The PDK used here is IHP SG13G2 with a modified .lib file: the timing, capacitance and power values were changed, while the .lef, .gds and wire RC files are unchanged. All results below are for the modified .lib, and differ from what the original PDK gives.

`config.mk`:
```
export PLATFORM = ihp-sg13g2
export DESIGN_NAME = alu_sweep_sequencer
export DESIGN_NICKNAME = d
export VERILOG_FILES = /design/src/rtl/alu_seq_pkg.sv /design/src/rtl/alu_op_rom.sv /design/src/rtl/alu_sweep_sequencer.sv
export SDC_FILE = /design/constraint.sdc
export NUM_CORES = 1
export LEC_CHECK = 0
export BUFFER_PORTS_ARGS = -buffer_cell sg13g2_buf_2
export CAP_MARGIN = 0
export CORE_AREA = 25 25 295 298
export CTS_BUF_LIST = sg13g2_buf_2
export DETAILED_ROUTE_END_ITERATION = 16
export DIE_AREA = 0 0 320 323
export LIB_FILES = /design/modified/sg13g2_stdcell_typ_1p20V_25C.lib
export PLACE_DENSITY = 0.51
export SLEW_MARGIN = 20
export SYNTH_ARGS = -nofsm -noshare
export SYNTH_HDL_FRONTEND = slang
export SYNTH_SLANG_ARGS = --single-unit
```
`constraint.sdc`:
```
create_clock -name clk -period 3.7 [get_ports clk]
set_input_delay 0.37 -clock clk [delete_from_list [all_inputs] [get_ports clk]]
set_output_delay 0.37 -clock clk [all_outputs]
set_load 0.01 [all_outputs]
```
`src/rtl/alu_seq_pkg.sv`:
```
// Shared constants for the ALU sweep sequencer: op count, the ALU control
// word for each defined operation, and the sequencer state encoding.
package alu_seq_pkg;

  localparam int NUM_OPS = 18;

  // {zx,nx,zy,ny,f,no} for ops 0..17:
  // 0, 1, -1, x, y, !x, !y, -x, -y, x+1, y+1, x-1, y-1, x+y, x-y, y-x, x&y, x|y
  localparam logic [5:0] OP_TABLE [NUM_OPS] = '{
    6'b101010, 6'b111111, 6'b111010, 6'b001100, 6'b110000, 6'b001101,
    6'b110001, 6'b001111, 6'b110011, 6'b011111, 6'b110111, 6'b001110,
    6'b110010, 6'b000010, 6'b010011, 6'b000111, 6'b000000, 6'b010101
  };

  typedef enum logic [1:0] {
    S_IDLE  = 2'd0,
    S_ISSUE = 2'd1,
    S_OUT   = 2'd2,
    S_DONE  = 2'd3
  } seq_state_t;

endpackage

```
`src/rtl/alu_op_rom.sv`:
```
// Op index to ALU control word lookup; indices past the last op decode to 0.
module alu_op_rom
  import alu_seq_pkg::*;
(
  input  logic [4:0] op,
  output logic [5:0] ctrl
);

  always_comb begin
    ctrl = 6'b000000;
    if (op < 5'(NUM_OPS))
      ctrl = OP_TABLE[op];
  end

endmodule

```
`src/rtl/alu_sweep_sequencer.sv`:
```
// Walks the shared ALU through ops [op_first..op_last] x operand pairs
// [0..pair_count-1], streaming each result out over a valid/ready port.
module alu_sweep_sequencer
  import alu_seq_pkg::*;
#(
  parameter int NUM_PAIRS = 10,
  parameter int IDX_W     = 9
) (
  input  logic             clk,
  input  logic             reset,
  input  logic             start,
  input  logic [4:0]       op_first,
  input  logic [4:0]       op_last,
  input  logic [3:0]       pair_count,
  input  logic             opnd_we,
  input  logic [3:0]       opnd_addr,
  input  logic [7:0]       opnd_x,
  input  logic [7:0]       opnd_y,
  output logic [7:0]       alu_x,
  output logic [7:0]       alu_y,
  output logic [5:0]       alu_ctrl,
  input  logic [7:0]       alu_o,
  input  logic             alu_zr,
  input  logic             alu_ng,
  output logic             res_valid,
  input  logic             res_ready,
  output logic [7:0]       res_data,
  output logic             res_zr,
  output logic             res_ng,
  output logic [IDX_W-1:0] res_index,
  output logic             busy,
  output logic             done,
  output logic             err
);

  seq_state_t state;
  logic [4:0] op_idx, op_last_r;
  logic [3:0] pair_idx, pair_cnt_r;

  // Operand table is deliberately not reset; only NUM_PAIRS entries are ever written.
  logic [7:0] tab_x [16];
  logic [7:0] tab_y [16];

  logic       legal, last_pair, last_op;
  logic [3:0] next_pair, rd_sel;
  logic [4:0] next_op, rom_op;
  logic [5:0] rom_ctrl;

  assign legal = (op_first <= op_last) && (op_last < 5'(NUM_OPS)) &&
                 (pair_count != 4'd0) && ({1'b0, pair_count} <= 5'(NUM_PAIRS));

  assign last_pair = (pair_idx == 4'(pair_cnt_r - 4'd1));
  assign last_op   = (op_idx == op_last_r);
  assign next_pair = last_pair ? 4'd0 : 4'(pair_idx + 4'd1);
  assign next_op   = last_pair ? 5'(op_idx + 5'd1) : op_idx;

  // The same lookup serves the sweep launch (from IDLE) and each advance.
  assign rom_op = (state == S_IDLE) ? op_first : next_op;
  assign rd_sel = (state == S_IDLE) ? 4'd0 : next_pair;

  alu_op_rom u_rom (
    .op   (rom_op),
    .ctrl (rom_ctrl)
  );

  always_ff @(posedge clk) begin
    if (opnd_we && state == S_IDLE && {1'b0, opnd_addr} < 5'(NUM_PAIRS)) begin
      tab_x[opnd_addr] <= opnd_x;
      tab_y[opnd_addr] <= opnd_y;
    end
  end

  always_ff @(posedge clk) begin
    if (reset) begin
      state      <= S_IDLE;
      op_idx     <= '0;
      op_last_r  <= '0;
      pair_idx   <= '0;
      pair_cnt_r <= '0;
      alu_x      <= '0;
      alu_y      <= '0;
      alu_ctrl   <= '0;
      res_valid  <= 1'b0;
      res_data   <= '0;
      res_zr     <= 1'b0;
      res_ng     <= 1'b0;
      res_index  <= '0;
      busy       <= 1'b0;
      done       <= 1'b0;
      err        <= 1'b0;
    end else begin
      done <= 1'b0;
      err  <= 1'b0;
      case (state)
        S_IDLE: begin
          if (start) begin
            if (legal) begin
              op_idx     <= op_first;
              op_last_r  <= op_last;
              pair_idx   <= '0;
              pair_cnt_r <= pair_count;
              alu_x      <= tab_x[rd_sel];
              alu_y      <= tab_y[rd_sel];
              alu_ctrl   <= rom_ctrl;
              busy       <= 1'b1;
              state      <= S_ISSUE;
            end else begin
              err <= 1'b1;
            end
          end
        end
        S_ISSUE: begin
          // ALU inputs have been stable for a full cycle; sample its result.
          res_data  <= alu_o;
          res_zr    <= alu_zr;
          res_ng    <= alu_ng;
          res_index <= IDX_W'(op_idx) * IDX_W'(NUM_PAIRS) + IDX_W'(pair_idx);
          res_valid <= 1'b1;
          state     <= S_OUT;
        end
        S_OUT: begin
          if (res_ready) begin
            res_valid <= 1'b0;
            if (last_pair && last_op) begin
              busy  <= 1'b0;
              done  <= 1'b1;
              state <= S_DONE;
            end else begin
              pair_idx <= next_pair;
              op_idx   <= next_op;
              alu_x    <= tab_x[rd_sel];
              alu_y    <= tab_y[rd_sel];
              alu_ctrl <= rom_ctrl;
              state    <= S_ISSUE;
            end
          end
        end
        S_DONE: begin
          state <= S_IDLE;
        end
        default: state <= S_IDLE;
      endcase
    end
  end

endmodule

```
`ihp-sg13g2_excerpts/config.mk`:
```
# From ihp-sg13g2/config.mk (excerpt)
# The design's config.mk overrides what is set with ?=.
export DONT_USE_CELLS += \
sg13g2_lgcp_1 \
sg13g2_sighold \
sg13g2_slgcp_1 \
sg13g2_dfrbp_2
export IO_PLACER_V ?= Metal2
export IO_PLACER_H ?= Metal3
export MIN_ROUTING_LAYER    ?= Metal2
export MAX_ROUTING_LAYER    ?= Metal5
```
`ihp-sg13g2_excerpts/tech.lef`:
```
# From ihp-sg13g2/lef/sg13g2_tech.lef (excerpt)
LAYER Metal2
  TYPE ROUTING ;
  DIRECTION VERTICAL ;
  PITCH 0.48 ;
  WIDTH 0.20 ;
END Metal2
LAYER Metal3
  TYPE ROUTING ;
  DIRECTION HORIZONTAL ;
  PITCH 0.42 ;
  WIDTH 0.20 ;
END Metal3
LAYER Metal4
  TYPE ROUTING ;
  DIRECTION VERTICAL ;
  PITCH 0.48 ;
  WIDTH 0.20 ;
END Metal4
LAYER Metal5
  TYPE ROUTING ;
  DIRECTION HORIZONTAL ;
  PITCH 0.42 ;
  WIDTH 0.20 ;
END Metal5
# From ihp-sg13g2/lef/sg13g2_stdcell.lef (excerpt)
SITE CoreSite
  CLASS CORE ;
  SIZE 0.48 BY 3.78 ;
END CoreSite
```
`ihp-sg13g2_excerpts/setRC.tcl`:
```
# From ihp-sg13g2/setRC.tcl (excerpt)
# Resistance in kohm and capacitance in pF, per um of wire. Final timing uses extracted values instead.
set_layer_rc -layer Metal2 -resistance 2.53519E-03 -capacitance 1.69121E-04
set_layer_rc -layer Metal3 -resistance 1.54329E-03 -capacitance 1.82832E-04
set_layer_rc -layer Metal4 -resistance 6.31424E-04 -capacitance 1.66454E-04
set_layer_rc -layer Metal5 -resistance 6.84051E-04 -capacitance 8.57431E-05
set_wire_rc -signal -resistance 2.07259E-03 -capacitance 1.73072E-04
set_wire_rc -clock -resistance 2.48603E-03 -capacitance 1.44812E-04
```
`ihp-sg13g2_excerpts/modified/cells.lib`:
```
/* Modified .lib (not the original IHP SG13G2 values) */
/* Excerpt of the modified library that the flow read. Cells: for some kinds of gate, the type with
   the most instances after synthesis (run 1). Some cells of the worst setup path after synthesis
   (run 1) are included. Delay tables are given for some arcs of that path, cut to the rows and
   columns near its slews and loads. Of an arc's conditions, only those that set its delay on the
   path are kept. The other tables are samples, cut to their first index points. Everything else is
   left out. */
/* /design/modified/sg13g2_stdcell_typ_1p20V_25C.lib (modified) */
library (sg13g2_stdcell_typ_1p20V_25C) {
  delay_model : table_lookup;
  capacitive_load_unit (1,pf);
  leakage_power_unit : "1pW";
  time_unit : "1ns";
  voltage_unit : "1V";
  nom_voltage : 1.2;
  power_lut_template (POWER_7x7ds1) {
    variable_1 : input_transition_time;
    variable_2 : total_output_net_capacitance;
  }
  lu_table_template (TIMING_DELAY_7x7ds1) {
    variable_1 : input_net_transition;
    variable_2 : total_output_net_capacitance;
  }
  power_lut_template (passive_POWER_7x1ds1) {
    variable_1 : input_transition_time;
  }
  cell (sg13g2_a21oi_1) {
    area : 9.072;
    cell_leakage_power : 183.163;
    pin (Y) {
      direction : "output";
      function : "!((A1*A2)+B1)";
    }
    pin (A1) {
      direction : "input";
      capacitance : 0.00304406;
      rise_capacitance : 0.00301578;
      fall_capacitance : 0.00307234;
    }
    pin (A2) {
      direction : "input";
      capacitance : 0.00307998;
      rise_capacitance : 0.00312678;
      fall_capacitance : 0.00303319;
    }
    pin (B1) {
      direction : "input";
      capacitance : 0.00290707;
      rise_capacitance : 0.00297829;
      fall_capacitance : 0.00283587;
    }
  }
  cell (sg13g2_a221oi_1) {
    area : 14.5152;
    pin (Y) {
      direction : "output";
      function : "!((A1*A2)+(B1*B2)+C1)";
      timing () {
        related_pin : "B2";
        timing_sense : negative_unate;
        timing_type : combinational;
        when : "(A1 * !A2 * B1 * !C1)";
        cell_rise (TIMING_DELAY_7x7ds1) {
          index_1 ("0.0186, 0.0966, 0.174");
          index_2 ("0.001, 0.0234, 0.039");
          values ( \
            "0.156711, 0.448074, 0.648463", \
            "0.19895, 0.492881, 0.693757", \
            "0.229934, 0.531938, 0.733057" \
          );
        }
      }
    }
    pin (A1) {
      direction : "input";
      capacitance : 0.00299622;
      rise_capacitance : 0.00297066;
      fall_capacitance : 0.00302177;
    }
    pin (A2) {
      direction : "input";
      capacitance : 0.00303249;
      rise_capacitance : 0.00308127;
      fall_capacitance : 0.00298373;
    }
    pin (B1) {
      direction : "input";
      capacitance : 0.00295378;
      rise_capacitance : 0.00294537;
      fall_capacitance : 0.00296218;
    }
    pin (B2) {
      direction : "input";
      capacitance : 0.0030508;
      rise_capacitance : 0.0031161;
      fall_capacitance : 0.0029855;
    }
    pin (C1) {
      direction : "input";
      capacitance : 0.00288446;
      rise_capacitance : 0.0029627;
      fall_capacitance : 0.00280621;
    }
  }
  cell (sg13g2_and3_1) {
    area : 12.7008;
    cell_leakage_power : 171.595;
    pin (X) {
      direction : "output";
      function : "(A*B*C)";
      timing () {
        related_pin : "C";
        timing_sense : positive_unate;
        timing_type : combinational;
        cell_rise (TIMING_DELAY_7x7ds1) {
          index_1 ("0.0186, 0.0966, 0.174");
          index_2 ("0.001, 0.0234");
          values ( \
            "0.163716, 0.283535", \
            "0.20988, 0.330737", \
            "0.242919, 0.366094" \
          );
        }
      }
    }
    pin (A) {
      direction : "input";
      capacitance : 0.00251036;
      rise_capacitance : 0.00250331;
      fall_capacitance : 0.0025174;
    }
    pin (B) {
      direction : "input";
      capacitance : 0.00248927;
      rise_capacitance : 0.00253096;
      fall_capacitance : 0.00244757;
    }
    pin (C) {
      direction : "input";
      capacitance : 0.00249726;
      rise_capacitance : 0.00255084;
      fall_capacitance : 0.00244367;
    }
  }
  cell (sg13g2_buf_1) {
    area : 7.2576;
    cell_leakage_power : 147.825;
    pin (X) {
      direction : "output";
      function : "A";
    }
    pin (A) {
      direction : "input";
      capacitance : 0.00316875;
      rise_capacitance : 0.00320982;
      fall_capacitance : 0.00312767;
    }
  }
  cell (sg13g2_buf_4) {
    area : 14.5152;
    pin (X) {
      direction : "output";
      function : "A";
      timing () {
        related_pin : "A";
        timing_sense : positive_unate;
        timing_type : combinational;
        cell_rise (TIMING_DELAY_7x7ds1) {
          index_1 ("0.174, 0.3294, 0.6408");
          index_2 ("0.001, 0.0936");
          values ( \
            "0.171903, 0.267814", \
            "0.225079, 0.327483", \
            "0.302982, 0.415777" \
          );
        }
      }
    }
    pin (A) {
      direction : "input";
      capacitance : 0.00518301;
      rise_capacitance : 0.00540288;
      fall_capacitance : 0.00496315;
    }
  }
  cell (sg13g2_dfrbpq_1) {
    area : 48.9888;
    cell_leakage_power : 724.933;
    pin (Q) {
      direction : "output";
      function : "IQ";
      timing () {
        related_pin : "CLK";
        timing_sense : non_unate;
        timing_type : rising_edge;
        cell_fall (TIMING_DELAY_7x7ds1) {
          index_1 ("0.0186, 0.0966");
          index_2 ("0.001, 0.0234");
          values ( \
            "0.197485, 0.267671", \
            "0.245624, 0.315972" \
          );
        }
      }
    }
    pin (CLK) {
      direction : "input";
      capacitance : 0.00285277;
      rise_capacitance : 0.00305843;
      fall_capacitance : 0.00261283;
      internal_power () {
        rise_power (passive_POWER_7x1ds1) {
          index_1 ("0.0186, 0.0966");
          values ( \
            "0.0202156, 0.0195087" \
          );
        }
      }
    }
    pin (D) {
      direction : "input";
      capacitance : 0.00146221;
      rise_capacitance : 0.00145182;
      fall_capacitance : 0.00147261;
    }
    pin (RESET_B) {
      direction : "input";
      capacitance : 0.00523926;
      rise_capacitance : 0.00524949;
      fall_capacitance : 0.00523073;
    }
    ff (IQ,IQN) {
      clear : "RESET_B'";
      clocked_on : "CLK";
      next_state : "D";
    }
  }
  cell (sg13g2_inv_1) {
    area : 5.4432;
    cell_leakage_power : 117.816;
    pin (Y) {
      direction : "output";
      function : "!(A)";
      timing () {
        related_pin : "A";
        timing_sense : negative_unate;
        timing_type : combinational;
        cell_rise (TIMING_DELAY_7x7ds1) {
          index_1 ("0.0186, 0.0966");
          index_2 ("0.001, 0.0234");
          values ( \
            "0.0226212, 0.0933866", \
            "0.0438167, 0.140117" \
          );
        }
      }
    }
    pin (A) {
      direction : "input";
      capacitance : 0.00338359;
      rise_capacitance : 0.00344466;
      fall_capacitance : 0.00332254;
    }
  }
  cell (sg13g2_mux2_1) {
    area : 18.144;
    cell_leakage_power : 376.899;
    pin (X) {
      direction : "output";
      function : "(!S*A0)+(S*A1)";
      timing () {
        related_pin : "S";
        timing_sense : negative_unate;
        timing_type : combinational;
        when : "(A0 * !A1)";
        cell_fall (TIMING_DELAY_7x7ds1) {
          index_1 ("0.174, 0.3294");
          index_2 ("0.001, 0.0234");
          values ( \
            "0.270572, 0.362814", \
            "0.313295, 0.405668" \
          );
        }
      }
      internal_power () {
        related_pin : "S";
        rise_power (POWER_7x7ds1) {
          index_1 ("0.0186, 0.0966, 0.174");
          index_2 ("0.001, 0.0234, 0.039");
          values ( \
            "0.0159751, 0.016645, 0.0166934", \
            "0.0158144, 0.0164502, 0.016553", \
            "0.0157594, 0.0162707, 0.0163791" \
          );
        }
      }
    }
    pin (A0) {
      direction : "input";
      capacitance : 0.00305861;
      rise_capacitance : 0.00310531;
      fall_capacitance : 0.00301189;
    }
    pin (A1) {
      direction : "input";
      capacitance : 0.00317307;
      rise_capacitance : 0.00321959;
      fall_capacitance : 0.00312655;
    }
    pin (S) {
      direction : "input";
      capacitance : 0.00555534;
      rise_capacitance : 0.00560625;
      fall_capacitance : 0.00550443;
    }
  }
  cell (sg13g2_nand2_1) {
    area : 7.2576;
    cell_leakage_power : 136.493;
    pin (Y) {
      direction : "output";
      function : "!(A*B)";
      timing () {
        related_pin : "A";
        timing_sense : negative_unate;
        timing_type : combinational;
        cell_rise (TIMING_DELAY_7x7ds1) {
          index_1 ("0.0186, 0.0966");
          index_2 ("0.001, 0.0234");
          values ( \
            "0.0256713, 0.0981521", \
            "0.0493873, 0.14635" \
          );
        }
      }
    }
    pin (A) {
      direction : "input";
      capacitance : 0.00331882;
      rise_capacitance : 0.00336679;
      fall_capacitance : 0.00327085;
    }
    pin (B) {
      direction : "input";
      capacitance : 0.00342484;
      rise_capacitance : 0.00356043;
      fall_capacitance : 0.00328923;
    }
  }
  cell (sg13g2_nor2_1) {
    area : 7.2576;
    cell_leakage_power : 136.824;
    pin (Y) {
      direction : "output";
      function : "!(A+B)";
    }
    pin (A) {
      direction : "input";
      capacitance : 0.00398329;
      rise_capacitance : 0.00394596;
      fall_capacitance : 0.00402063;
    }
    pin (B) {
      direction : "input";
      capacitance : 0.00382397;
      rise_capacitance : 0.00392053;
      fall_capacitance : 0.0037274;
    }
  }
  cell (sg13g2_nor2_2) {
    area : 10.8864;
    pin (Y) {
      direction : "output";
      function : "!(A+B)";
      timing () {
        related_pin : "A";
        timing_sense : negative_unate;
        timing_type : combinational;
        cell_rise (TIMING_DELAY_7x7ds1) {
          index_1 ("0.0186, 0.0966, 0.174");
          index_2 ("0.0234, 0.039");
          values ( \
            "0.167801, 0.239465", \
            "0.216299, 0.289221", \
            "0.253953, 0.331129" \
          );
        }
      }
    }
    pin (A) {
      direction : "input";
      capacitance : 0.00760235;
      rise_capacitance : 0.00754246;
      fall_capacitance : 0.00766224;
    }
    pin (B) {
      direction : "input";
      capacitance : 0.00734166;
      rise_capacitance : 0.00753397;
      fall_capacitance : 0.00714934;
    }
  }
  cell (sg13g2_o21ai_1) {
    area : 9.072;
    cell_leakage_power : 135.505;
    pin (Y) {
      direction : "output";
      function : "!((A1+A2)*B1)";
      timing () {
        related_pin : "A2";
        timing_sense : negative_unate;
        timing_type : combinational;
        cell_rise (TIMING_DELAY_7x7ds1) {
          index_1 ("0.0186, 0.0966");
          index_2 ("0.001, 0.0234, 0.039");
          values ( \
            "0.0970831, 0.359164, 0.537402", \
            "0.14591, 0.418307, 0.597129" \
          );
        }
      }
      internal_power () {
        related_pin : "B1";
        rise_power (POWER_7x7ds1) {
          index_1 ("0.0186, 0.0966, 0.174");
          index_2 ("0.001, 0.0234, 0.039");
          values ( \
            "0.00255469, 0.00332939, 0.00331789", \
            "0.00232333, 0.00297335, 0.00303214", \
            "0.00254701, 0.00275514, 0.00296083" \
          );
        }
      }
    }
    pin (A1) {
      direction : "input";
      capacitance : 0.00360756;
      rise_capacitance : 0.00370667;
      fall_capacitance : 0.00350844;
    }
    pin (A2) {
      direction : "input";
      capacitance : 0.00357444;
      rise_capacitance : 0.00377447;
      fall_capacitance : 0.00337442;
    }
    pin (B1) {
      direction : "input";
      capacitance : 0.0034343;
      rise_capacitance : 0.00353059;
      fall_capacitance : 0.00333801;
    }
  }
  cell (sg13g2_or2_1) {
    area : 9.072;
    cell_leakage_power : 121.789;
    pin (X) {
      direction : "output";
      function : "(A+B)";
      timing () {
        related_pin : "A";
        timing_sense : positive_unate;
        timing_type : combinational;
        cell_rise (TIMING_DELAY_7x7ds1) {
          index_1 ("0.0186, 0.0966");
          index_2 ("0.001, 0.0234");
          values ( \
            "0.0772224, 0.167607", \
            "0.128137, 0.219238" \
          );
        }
      }
    }
    pin (A) {
      direction : "input";
      capacitance : 0.00261688;
      rise_capacitance : 0.00260686;
      fall_capacitance : 0.00262688;
    }
    pin (B) {
      direction : "input";
      capacitance : 0.00243495;
      rise_capacitance : 0.0024899;
      fall_capacitance : 0.00237999;
    }
  }
  cell (sg13g2_tiehi) {
    area : 7.2576;
    cell_leakage_power : 96.9704;
    pin (L_HI) {
      direction : "output";
      function : "1";
    }
  }
  cell (sg13g2_xnor2_1) {
    area : 14.5152;
    cell_leakage_power : 282.412;
    pin (Y) {
      direction : "output";
      function : "!(A^B)";
      timing () {
        related_pin : "B";
        timing_sense : positive_unate;
        timing_type : combinational;
        when : "A";
        cell_fall (TIMING_DELAY_7x7ds1) {
          index_1 ("0.0186, 0.0966");
          index_2 ("0.001, 0.0234");
          values ( \
            "0.0762563, 0.172981", \
            "0.110195, 0.209478" \
          );
        }
      }
    }
    pin (A) {
      direction : "input";
      capacitance : 0.00567801;
      rise_capacitance : 0.00571153;
      fall_capacitance : 0.00564449;
    }
    pin (B) {
      direction : "input";
      capacitance : 0.00513919;
      rise_capacitance : 0.00516071;
      fall_capacitance : 0.00511768;
    }
  }
}
```
# results with the modified .lib
# ---- Cells and area after synthesis (run 1), for the excerpt's cell types
# cell_type count area_um2
set synth_cells_by_type {}
lappend synth_cells_by_type {dfrbpq_1 225 11022.5}
lappend synth_cells_by_type {mux2_1 179 3247.8}
lappend synth_cells_by_type {o21ai_1 110 997.9}
lappend synth_cells_by_type {nand2_1 101 733.0}
lappend synth_cells_by_type {a21oi_1 76 689.5}
lappend synth_cells_by_type {buf_1 76 551.6}
lappend synth_cells_by_type {nor2_1 53 384.7}
lappend synth_cells_by_type {inv_1 51 277.6}
lappend synth_cells_by_type {a221oi_1 23 333.8}
lappend synth_cells_by_type {or2_1 20 181.4}
lappend synth_cells_by_type {and3_1 15 190.5}
lappend synth_cells_by_type {xnor2_1 12 174.2}
lappend synth_cells_by_type {nor2_2 7 76.2}
lappend synth_cells_by_type {buf_4 6 87.1}
lappend synth_cells_by_type {tiehi 1 7.3}
lappend synth_cells_by_type {{types not in the excerpt (21)} 240 2637.2}
lappend synth_cells_by_type {{all cells} 1195 21592.2}

# ---- Worst setup path after synthesis (run 1), arc by arc
# No wires, ideal clock.
dict set report synth_launch {
  path_kind {register to register}
  launch_clk_at_ns 0.0000
}
# cell_type arc edges input_slew_ns output_load_pF arc_delay_ns t_out_ns
set synth_path_arcs {}
lappend synth_path_arcs {dfrbpq_1 CLK->Q rise->fall 0.0000 0.0118 0.2198 0.2198}
lappend synth_path_arcs {buf_8 A->X fall->fall 0.0582 0.0259 0.1098 0.3296}
lappend synth_path_arcs {xnor2_1 B->Y fall->fall 0.0321 0.0129 0.1336 0.4632}
lappend synth_path_arcs {and2_1 B->X fall->fall 0.1018 0.0030 0.1655 0.6287}
lappend synth_path_arcs {a221oi_1 B2->Y fall->rise 0.0371 0.0054 0.2241 0.8528}
lappend synth_path_arcs {buf_4 A->X rise->rise 0.2003 0.0337 0.2152 1.0680}
lappend synth_path_arcs {o21ai_1 A2->Y rise->fall 0.0692 0.0090 0.1507 1.2187}
lappend synth_path_arcs {buf_4 A->X fall->fall 0.1272 0.0507 0.1755 1.3942}
lappend synth_path_arcs {nor2_2 A->Y fall->rise 0.0669 0.0374 0.2626 1.6568}
lappend synth_path_arcs {mux2_1 S->X rise->fall 0.2745 0.0034 0.3080 1.9648}
lappend synth_path_arcs {o21ai_1 A2->Y fall->rise 0.0514 0.0026 0.1360 2.1009}
lappend synth_path_arcs {and3_1 C->X rise->rise 0.1110 0.0037 0.2307 2.3316}
lappend synth_path_arcs {o21ai_1 A1->Y rise->fall 0.0613 0.0015 0.1048 2.4364}
dict set report synth_capture {
  t_arrival_ns 2.4364
  t_required_ns 3.5325
  setup_slack_ns 1.0962
}

# results with the modified .lib
==> out/qor.yml, run 1 <==
status: "finished clean"
num-nets-final: 1663
seq_area_frac_synth_pct: 51.0
irDropWorstVdd_uv: 3440
synth_top_area_share_pct: 51.0
wl_per_cell_um: 29.9
io_buffers: 93
min_period_ns: 3.34
yosysUniqueCellTypes: 36
r2r-start: "pair_cnt_r[0]"
grt_pass1_vias: 9971
ys_ff_latch: 225
place_hpwl_mm: 37.6
synth_ff_type: "dfrbpq_1"
grt_use_total_pct: 6.16
diodes: 0
die_w_um: 320
gp_congestion: 0.525
vias: 9437
die_h_um: 323
drv_fanout: 0
row_count: 71
slew_violations: 0
viasPerCell: 5.74
first_iter_violations: 395
timing.fmax_mhz: 299
fin_util_pct: 34.8
cp_max_fo: 8
clk_latency_ns: 0.65
hold_violations: 0
relSlewSlack_pct: 65.3
yosys.area.top_type: "dfrbpq_1"
crit_path_end_kind: "flop"
crit_end: "alu_x[6]"
leakage_nw: 5020
grt_start_max_net_pins: 9
reg2reg_depth: 12
cts_root_buf: "buf_2"
io-pin-count: 94
cts_sinks: 225
cts_buffers: 52
coreArea_um2: 72300
p_per_area_nw_per_um2: 368
min_path_cells: 3
drtPass1Iterations: 4
power_mw: 9.26
synth_area_um2: 21600
r2r-end: "alu_x[6]"
timing.setup.tns_ns: 0
dieArea_um2: 103000
hp-class: "input pin to flop"
overflow: 0
netlist_instances: 1195
criticalPathCategory: "flop to flop"
cts_tree: "done"
regToRegSetupSlack_ns: 0.36
tap_cells: 0
clk_pin_slew_ns: 0.09
final_cells: 1644
initial_core_util_pct: 29.9
critPathLaunch: "pair_cnt_r[0]"
drcViolationCount: 0
wl_mm: 49.2
antenna_found_initial: 1
setup_viol_count_final: 0
antenna_left: 0
area_growth_pct: 16.5
avgSynthCellArea_um2: 18.1
maxCapViolations: 0
rsz0062_at_grt: "no"
drive_gt1_share_pct: 11.1
dp.cells: 1532
synth_warnings: 6
clock_path_buffers: 3
startpoint_type: "flop"
clock_skew_ns: 0.0297
cts_setup_buffers: 0
finalCritPeriodShare_pct: 90.2
grt_pass1_wl_mm: 72.9
required_ns: 4.12
cp.arrival_ns: 3.76
fill_cells: 4683
yosys-top-cells-area: "dfrbpq_1 (51%), mux2_1 (15%), o21ai_1 (4.6%)"
cts_max_level: 3
worst_pin_slew_ns: 0.870
[where the power goes]
part           total, mW  internal [mW]  switching, mW
Combinational      0.926          0.605          0.320
Sequential          7.19           7.02          0.174
Clock               1.14          0.467          0.668
[cell families (layout without fill, tap and decap cells)]
logic type	after synthesis	in the layout	synth area share, %
DFF	225	225	51.0
AOI/OAI and AO/OA	248	248	11.4
muxes	180	180	15.1
and+or+nand+nor	354	354	14.7
xor gates and xnor gates	22	22	1.48
other	1	225	0.0336
buffers and inverters	165	390	6.13
[flip-flops by register name (all words and copies together), names as in the netlist, 2 cells and up]
| register | count |
|---|---|
| pair_idx | 4 |
| tab_x | 80 |
| alu_y | 8 |
| res_index | 9 |
| alu_ctrl | 6 |
| state | 2 |
| tab_y | 80 |
| pair_cnt_r | 4 |
| alu_x | 8 |
| op_idx | 5 |
| res_data | 8 |
| op_last_r | 5 |
[worst max-delay path, stage by stage, from the launching register on]
cell,delay [ns]
dfrbpq_1,0.33
nor2_1,0.16
nor3_1,0.20
a221oi_1,0.23
buf_1,0.21
o21ai_1,0.37
buf_1,0.26
buf_1,0.24
nor2_2,0.25
buf_1,0.33
a21oi_1,0.19
o21ai_1,0.14
a221oi_1,0.22
[routing by layer]
layer,wire length [um],up-vias,GRT usage (%)
Metal1,-,4956,-
Metal3,23600,136,10.8
Metal5,30,-,0
Metal4,769,4,0.00828
Metal2,24700,4341,14.2
[area by class of cell]
cell class	instances	area [um^2]	share of cell area (%)
clock buffer	57	517	2.06
clock inverter	27	163	0.649
inverter	51	278	1.10
tie	225	1630	6.49
sequential	225	11000	43.8
multi-input combinational	804	9240	36.7
timing repair buffer	255	2300	9.13
[synthesized netlist by cell type (all sizes together), types with 11 or more instances]
cell type  number
inv            51
a21oi          77
nand2b         20
xnor2          12
or2            20
dfrbpq        225
nand4          11
or3            18
a21o           13
nand3          26
nor2b          23
a221oi         23
nor2           60
and3           15
buf           114
nor3           34
mux2          180
a22oi          25
nand2         101
o21ai         110
[repair_timing]
action                                  CTS  global route
hold buffers                             27             1
resized for setup                         0             0
endpoints found under the setup margin    0             0
hold endpoints to repair                 38             3
[stage by stage]
| step | worst slack (ns) | area (um^2) | hold WS (ns) |
|---|---|---|---|
| finish | 0.361 | 25200 | 0.103 |
| global route | 0.00601 | 25200 | 0.0222 |
| CTS | 0.363 | 25100 | 0.0149 |
| detailed placement | 0.392 | 24000 | 0.392 |
| global placement | 0.422 | 24000 | 0.391 |
| floorplan | 1.10 | 23200 | 0.390 |
[how the worst min path moves through the flow]
stage	startpoint	end
after floorplan	tab_x[7][2]	tab_x[7][2]
after global placement	res_index[5]	res_index[5]
after detailed placement	res_index[5]	res_index[5]
after CTS	opnd_y[7]	tab_y[3][7]
after global routing	res_ready	state[1]
final	res_ready	state[1]
[layout by cell type, fill, tap and decap left out, types with 28 or more instances in the layout]
| cell | instances |
|---|---|
| inv_1 | 69 |
| dfrbpq_1 | 225 |
| a21oi_1 | 76 |
| tiehi | 225 |
| buf_2 | 159 |
| mux2_1 | 179 |
| nor3_1 | 32 |
| buf_1 | 124 |
| nand2_1 | 101 |
| dlygate4sd3_1 | 28 |
| nor2_1 | 53 |
| o21ai_1 | 110 |
Note: power is estimated with default switching activity, not from simulation.
==> inputs of run 2 (changes only) <==
--- a/config.mk
+++ b/config.mk
@@ -5,12 +5,13 @@
 export SDC_FILE = /design/constraint.sdc
 export NUM_CORES = 1
 export LEC_CHECK = 0
+export ABC_AREA = 1
 export BUFFER_PORTS_ARGS = -buffer_cell sg13g2_buf_2
 export CAP_MARGIN = 0
-export CORE_AREA = 25 25 295 298
+export CORE_AREA = 25 25 292 295
 export CTS_BUF_LIST = sg13g2_buf_2
 export DETAILED_ROUTE_END_ITERATION = 16
-export DIE_AREA = 0 0 320 323
+export DIE_AREA = 0 0 317 320
 export LIB_FILES = /design/modified/sg13g2_stdcell_typ_1p20V_25C.lib
 export PLACE_DENSITY = 0.51
 export SLEW_MARGIN = 20
# results with the modified .lib
==> out/qor.yml, run 2 <==
diodes: 0  # unchanged
io_buffers: 93  # unchanged
seq_area_frac_synth_pct: 52.1  # +1.0 points
r2r-start: "pair_idx[1]"
cts_buffers: 54  # +3.8%
use_metal4_pct: 0.0209  # +0.013 points
internal_power_mw: 7.84  # -3.1%
synth_compound_area_share_pct: 12.0  # +0.54 points
first_iter_violations: 438  # +11%
r2r-end: "alu_y[6]"
status: "finished clean"
synthMostInstantiatedCell: "nand2_1"
irDropWorstVdd_uv: 4750  # +38%
avgSynthCellArea_um2: 14.8  # -18%
crit_path_end_kind: "flop"
synth_common_cells: "nand2_1 (288), o21ai_1 (243), dfrbpq_1 (225)"
relSlewSlack_pct: 72.1  # +6.8 points
overflow: 0  # unchanged
cts_setup_buffers: 0  # unchanged
cp.arrival_ns: 3.38  # -0.38 ns
clock_skew_ns: 0.0458  # +0.0161 ns
yosys.area.top_type: "dfrbpq_1"
worst_pin_slew_ns: 0.700  # -0.170 ns
p_per_area_nw_per_um2: 366  # -0.54%
top_regs: "tab_x (80), tab_y (80), res_index (9)"
cts.repair.resized: 0  # unchanged
place_hpwl_mm: 38.0  # +0.97%
synth_top_area_share_pct: 52.1  # +1.0 points
hold_violations: 0  # unchanged
leakage_nw: 4910  # -2.1%
cts_tree: "done"
synth_comb_area_leader: "simple AND/OR/NAND/NOR gates"
grt_use_total_pct: 6.22  # +0.064 points
maxCapViolations: 0  # unchanged
min_period_ns: 2.92  # -0.423 ns
die_w_um: 317  # -0.94%
row_count: 71  # unchanged
startpoint_type: "flop"
vias: 9999  # +6.0%
yosysUniqueCellTypes: 24  # -33%
wl_mm: 48.7  # -0.90%
clk_latency_ns: 0.64  # about the same
use_metal2_pct: 14.4  # +0.21 points
grt_start_max_net_pins: 9  # unchanged
initial_core_util_pct: 29.6  # -0.28 points
cts_sinks: 225  # unchanged
critPathLaunch: "pair_idx[1]"
ys_ff_latch: 225  # unchanged
power.share.sequential_pct: 78.6  # +0.9 points
drv_fanout: 0  # unchanged
coreArea_um2: 71500  # -1.1%
timing.setup.tns_ns: 0  # unchanged
yosys-top-cells-area: "dfrbpq_1 (52%), o21ai_1 (10%), nand2_1 (9.9%)"
die_h_um: 320  # -0.93%
cts_hold_buf: 11  # -59%
reg2reg_depth: 19  # +7
clockPowerShare_pct: 12.7  # +0.4 points
io-pin-count: 94  # unchanged
cp_max_fo: 8  # unchanged
fin_util_pct: 34.7  # -0.073 points
drtPass1Iterations: 4  # unchanged
synth_ff_type: "dfrbpq_1"
drive_gt1_share_pct: 10.1  # -0.98 points
dieArea_um2: 101000  # -1.9%
grt_pass1_vias: 10400  # +4.0%
antenna_left: 0  # unchanged
p_sw_mw: 1.25  # +7.2%
synth_warnings: 6  # unchanged
timing.fmax_mhz: 343  # +14%
final_common_cell: "nand2_1"
viasPerCell: 5.28  # -7.9%
tap_cells: 0  # unchanged
hp-class: "input pin to flop"
synth.area.mux_share_pct: 0.0857  # -15 points
gp_congestion: 0.520  # -0.78%
criticalPathCategory: "flop to flop"
busiest_layer: "Metal2"
use_metal3_pct: 10.8  # +0.047 points
clk_pin_slew_ns: 0.08  # about the same
drcViolationCount: 0  # unchanged
cts_max_level: 3  # unchanged
yosys.area_share.simple_pct: 25.7  # +11 points
clock_path_buffers: 3  # unchanged
area_growth_pct: 17.3
synth_area_um2: 21200  # -2.0%
netlist_instances: 1428  # +19%
wl_per_cell_um: 25.8  # -14%
combPwrFrac_pct: 8.7  # -1.3 points
num-nets-final: 1910  # +15%
setup_viol_count_final: 0  # unchanged
final_area_um2: 24800  # -1.3%
slew_violations: 0  # unchanged
crit_end: "alu_y[6]"
synth_xor_area_share_pct: 2.26  # +0.78 points
regToRegSetupSlack_ns: 0.78  # +0.42 ns
cts_root_buf: "buf_2"
rsz0062_at_grt: "no"
required_ns: 4.16  # +0.04 ns
p_sw_share_pct: 13.7  # +1.2 points
layout_common_cells: "nand2_1 (288), o21ai_1 (243), dfrbpq_1 (225), tiehi (225), nand3_1 (172)"
placed_area_um2: 23800  # -0.79%
antenna_found_initial: 1  # unchanged
finalCritPeriodShare_pct: 78.8  # -11 points
grt_pass1_wl_mm: 73.4  # +0.76%
-- run 2: cell types whose count changed after synthesis, sizes merged, moves of 111 or more --
| cell | previous run | this run |
|---|---|---|
| nand2 | 101 | 295 |
| mux2 | 180 | 1 |
| nand2b | 20 | 172 |
| nand3 | 26 | 172 |
| o21ai | 110 | 243 |
| inv | 51 | 162 |
-- run 2: worst min path at each step --
stage                startpoint      endpoint  cells past startpoint
detailed placement  tab_x[5][6]   tab_x[5][6]                      2
finish               op_last[4]  op_last_r[4]                      4
floorplan           tab_x[0][0]   tab_x[0][0]                      2
global placement    tab_x[0][6]   tab_x[0][6]                      2
global route         op_last[4]  op_last_r[4]                      4
CTS                       start           err                      5
-- run 2: routing by layer --
layer	share of wire (%)	wire, um
Metal5	0.029	14
Metal4	1.6	771
Metal3	48	23200
Metal2	51	24800
-- run 2: through the flow --
step           power (mW)  hold WS, ns  worst slack, ns  cells
6_report             9.09       0.0676            0.783   1892
3_3_place_gp         8.05        0.380            0.883   1786
2_1_floorplan        7.82        0.366             1.69   1652
3_5_place_dp         8.06        0.386            0.821   1786
5_1_grt              9.34      0.00332            0.507   1892
4_1_cts              9.10     0.000188            0.792   1884
-- run 2: worst max-delay path, stage by stage, from the launching register on --
cell and delay, ns:
dfrbpq_1 0.40, xnor2_1 0.16, nand2b_1 0.09, nand2_1 0.06, nand2_1 0.08, inv_2 0.07
nand2_2 0.12, nand2_2 0.11, inv_2 0.12, nand2_1 0.21, buf_1 0.30, buf_1 0.29
nand2_1 0.10, nand3_1 0.08, nand3_1 0.12, nand2_1 0.07, nand3_1 0.19, nand2_1 0.08
nand2_1 0.06, inv_1 0.04
-- run 2: power groups by stage --
stage / sequential, mW / combinational, mW / clock [mW]
after floorplan: 7.22 / 0.600 / 0
after global placement: 7.29 / 0.760 / 0
after detailed placement: 7.29 / 0.771 / 0
after CTS: 7.14 / 0.785 / 1.17
after global routing: 7.16 / 0.887 / 1.29
final: 7.14 / 0.793 / 1.16
-- run 2: final cells by class --
type	count	area, um^2
fill	4833	46700
sequential	225	11000
multi-input combinational	954	8470
timing repair buffer	239	2080
tie	225	1630
inverter	162	927
clock buffer	57	517
clock inverter	30	180
-- run 2: logic make-up (layout without fill, tap and decap cells) --
logic type	count (synthesis)	in the layout
compound gates	269	269
buf+inv	248	488
flops	225	225
simple gates	651	651
other cells	1	225
xor+xnor	33	33
mux	1	1
==> inputs of run 3 (changes only) <==
--- a/config.mk
+++ b/config.mk
@@ -13,7 +13,7 @@
 export DETAILED_ROUTE_END_ITERATION = 16
 export DIE_AREA = 0 0 317 320
 export LIB_FILES = /design/modified/sg13g2_stdcell_typ_1p20V_25C.lib
-export PLACE_DENSITY = 0.51
+export PLACE_DENSITY = 0.53
 export SLEW_MARGIN = 20
 export SYNTH_ARGS = -nofsm -noshare
 export SYNTH_HDL_FRONTEND = slang
==> constraint.sdc (replaced) <==
create_clock -name clk -period 2.4 [get_ports clk]
set_input_delay 0.24 -clock clk [delete_from_list [all_inputs] [get_ports clk]]
set_output_delay 0.24 -clock clk [all_outputs]
set_load 0.01 [all_outputs]
# results with the modified .lib
==> out/qor.yml, run 3 (synthesized netlist as in run 2, its figures left out) <==
clk_latency_ns: 0.64  # about the same
timing.fmax_mhz: 446  # +30%
cts_tree: "done"
hold_violations: 0  # unchanged
layout_common_cells: "nand2_1 (282), o21ai_1 (243), tiehi (225)"
grt_pass1_wl_mm: 73.6  # +0.26%
die_w_um: 317  # unchanged
slew_violations: 0  # unchanged
clock_skew_ns: 0.0617  # +0.0159 ns
startpoint_type: "flop"
diodes: 0  # unchanged
cts_max_level: 3  # unchanged
worst_slack_ns: 0.160  # -0.623 ns
antenna_found_initial: 1  # unchanged
io-pin-count: 94  # unchanged
die_h_um: 320  # unchanged
clock_path_buffers: 3  # unchanged
drtPass1Iterations: 4  # unchanged
finalCritPeriodShare_pct: 93.3  # +15 points
first_iter_violations: 434  # -0.91%
relSlewSlack_pct: 74.6  # +2.5 points
cts_root_buf: "buf_2"
leakage_nw: 4840  # -1.5%
coreArea_um2: 71500  # unchanged
place_ws_ns: -0.213  # -1.03 ns
cts_sinks: 225  # unchanged
wl_per_cell_um: 24.8  # -3.8%
place_hpwl_mm: 37.7  # -0.77%
area_growth_pct: 23.0
hp-class: "input pin to flop"
criticalPathCategory: "flop to flop"
cts_buffers: 53  # -1.9%
num-nets-final: 1996  # +4.5%
viasPerCell: 5.25  # -0.68%
grt_start_max_net_pins: 9  # unchanged
maxCapViolations: 0  # unchanged
antenna_left: 0  # unchanged
cp_max_fo: 8  # unchanged
hold_slack_ns: 0.0733  # +0.00566 ns
grt_pass1_vias: 10600  # +2.5%
top_regs: "tab_x (80), tab_y (80), res_index (9)"
overflow: 0  # unchanged
worst_pin_slew_ns: 0.637  # -0.0625 ns
setup_viol_count_final: 0  # unchanged
final_common_cell: "nand2_1"
gp_congestion: 0.525  # +0.94%
crit_path_end_kind: "flop"
p_per_area_nw_per_um2: 539  # +47%
dieArea_um2: 101000  # unchanged
io_buffers: 93  # unchanged
timing.setup.tns_ns: 0  # unchanged
fill_cells: 4703  # -2.7%
initial_core_util_pct: 29.6  # unchanged
status: "finished clean"
row_count: 71  # unchanged
required_ns: 2.85  # -1.31 ns
clk_pin_slew_ns: 0.09  # about the same
drcViolationCount: 0  # unchanged
drv_fanout: 0  # unchanged
drive_gt1_share_pct: 13.5  # +3.3 points
cp.arrival_ns: 2.69  # -0.69 ns
rsz0062_at_grt: "yes"
grt_use_total_pct: 6.17  # -0.050 points
irDropWorstVdd_uv: 6130  # +29%
tap_cells: 0  # unchanged
min_period_ns: 2.24  # -0.677 ns
vias: 10400  # +3.5%
wl_mm: 48.9  # +0.30%
-- run 3: changes by cell type in the layout (fill, tap and decap cells not counted), sizes merged --
cell | before | now
buf | 277 | 343
inv | 192 | 185
dlygate4sd3 | 19 | 40
-- run 3: final timing paths --
path                                     from  slack [ns]     endpoint  cells after the start
worst max-delay path            pair_cnt_r[0]        0.16     alu_y[4]                     17
worst min-delay path             opnd_addr[3]        0.07  tab_x[8][1]                      5
worst max register to register  pair_cnt_r[0]        0.16     alu_y[4]                     17
worst min register to register    tab_x[4][1]        0.41  tab_x[4][1]                      2
-- run 3: layer usage --
layer	wire length, um	part of all wire, %	global-route usage [%]
Metal2	24200	49	13.7
Metal3	23800	49	11.1
Metal4	962	2.0	0.0918
Metal5	5	0.010	0
-- run 3: final cells by class --
cell class              instances  area, um^2  share of cell area, %
tie cells                     225        1630                   6.28
clock inverters                23         132                  0.509
multi-input cells             954        8490                   32.6
flip-flops and latches        225       11000                   42.4
repair buffers                326        3270                   12.6
inverters                     162         947                   3.64
clock buffers                  57         517                   1.99
-- run 3: through the flow --
stage	cells	cell area, um^2	util [%]	power [mW]
2_1_floorplan	1652	22800	-	12.0
3_3_place_gp	1829	24300	34.1	12.4
3_5_place_dp	1830	24400	34.1	12.4
4_1_cts	1950	25700	35.9	14.0
5_1_grt	1972	26000	36.4	14.4
6_report	1972	26000	36.4	14.0
-- run 3: repair_timing --
| item | CTS | global route |
|---|---|---|
| hold endpoints to repair | 59 | 4 |
| hold buffers | 39 | 1 |
| endpoints found under the setup margin | 17 | 50 |
| pin swaps | 1 | 24 |
| resized for setup | 6 | 43 |
| setup buffers | 1 | 21 |
-- run 3: power breakdown --
part / switching (mW) / internal, mW
clock: 1.00 / 0.705
combinational: 0.622 / 0.689
sequential: 0.254 / 10.7
-- run 3: worst max-delay path: stages, from the launching register on --
cell	delay (ns)
dfrbpq_2	0.29
inv_4	0.04
nand3_1	0.11
xnor2_1	0.11
nand2_1	0.10
inv_2	0.07
nand2_2	0.13
nand2_1	0.12
buf_1	0.14
buf_2	0.18
o21ai_1	0.15
inv_1	0.06
o21ai_1	0.10
nand3_1	0.08
nand3_1	0.18
nand2b_1	0.10
nand2b_1	0.07
inv_1	0.03
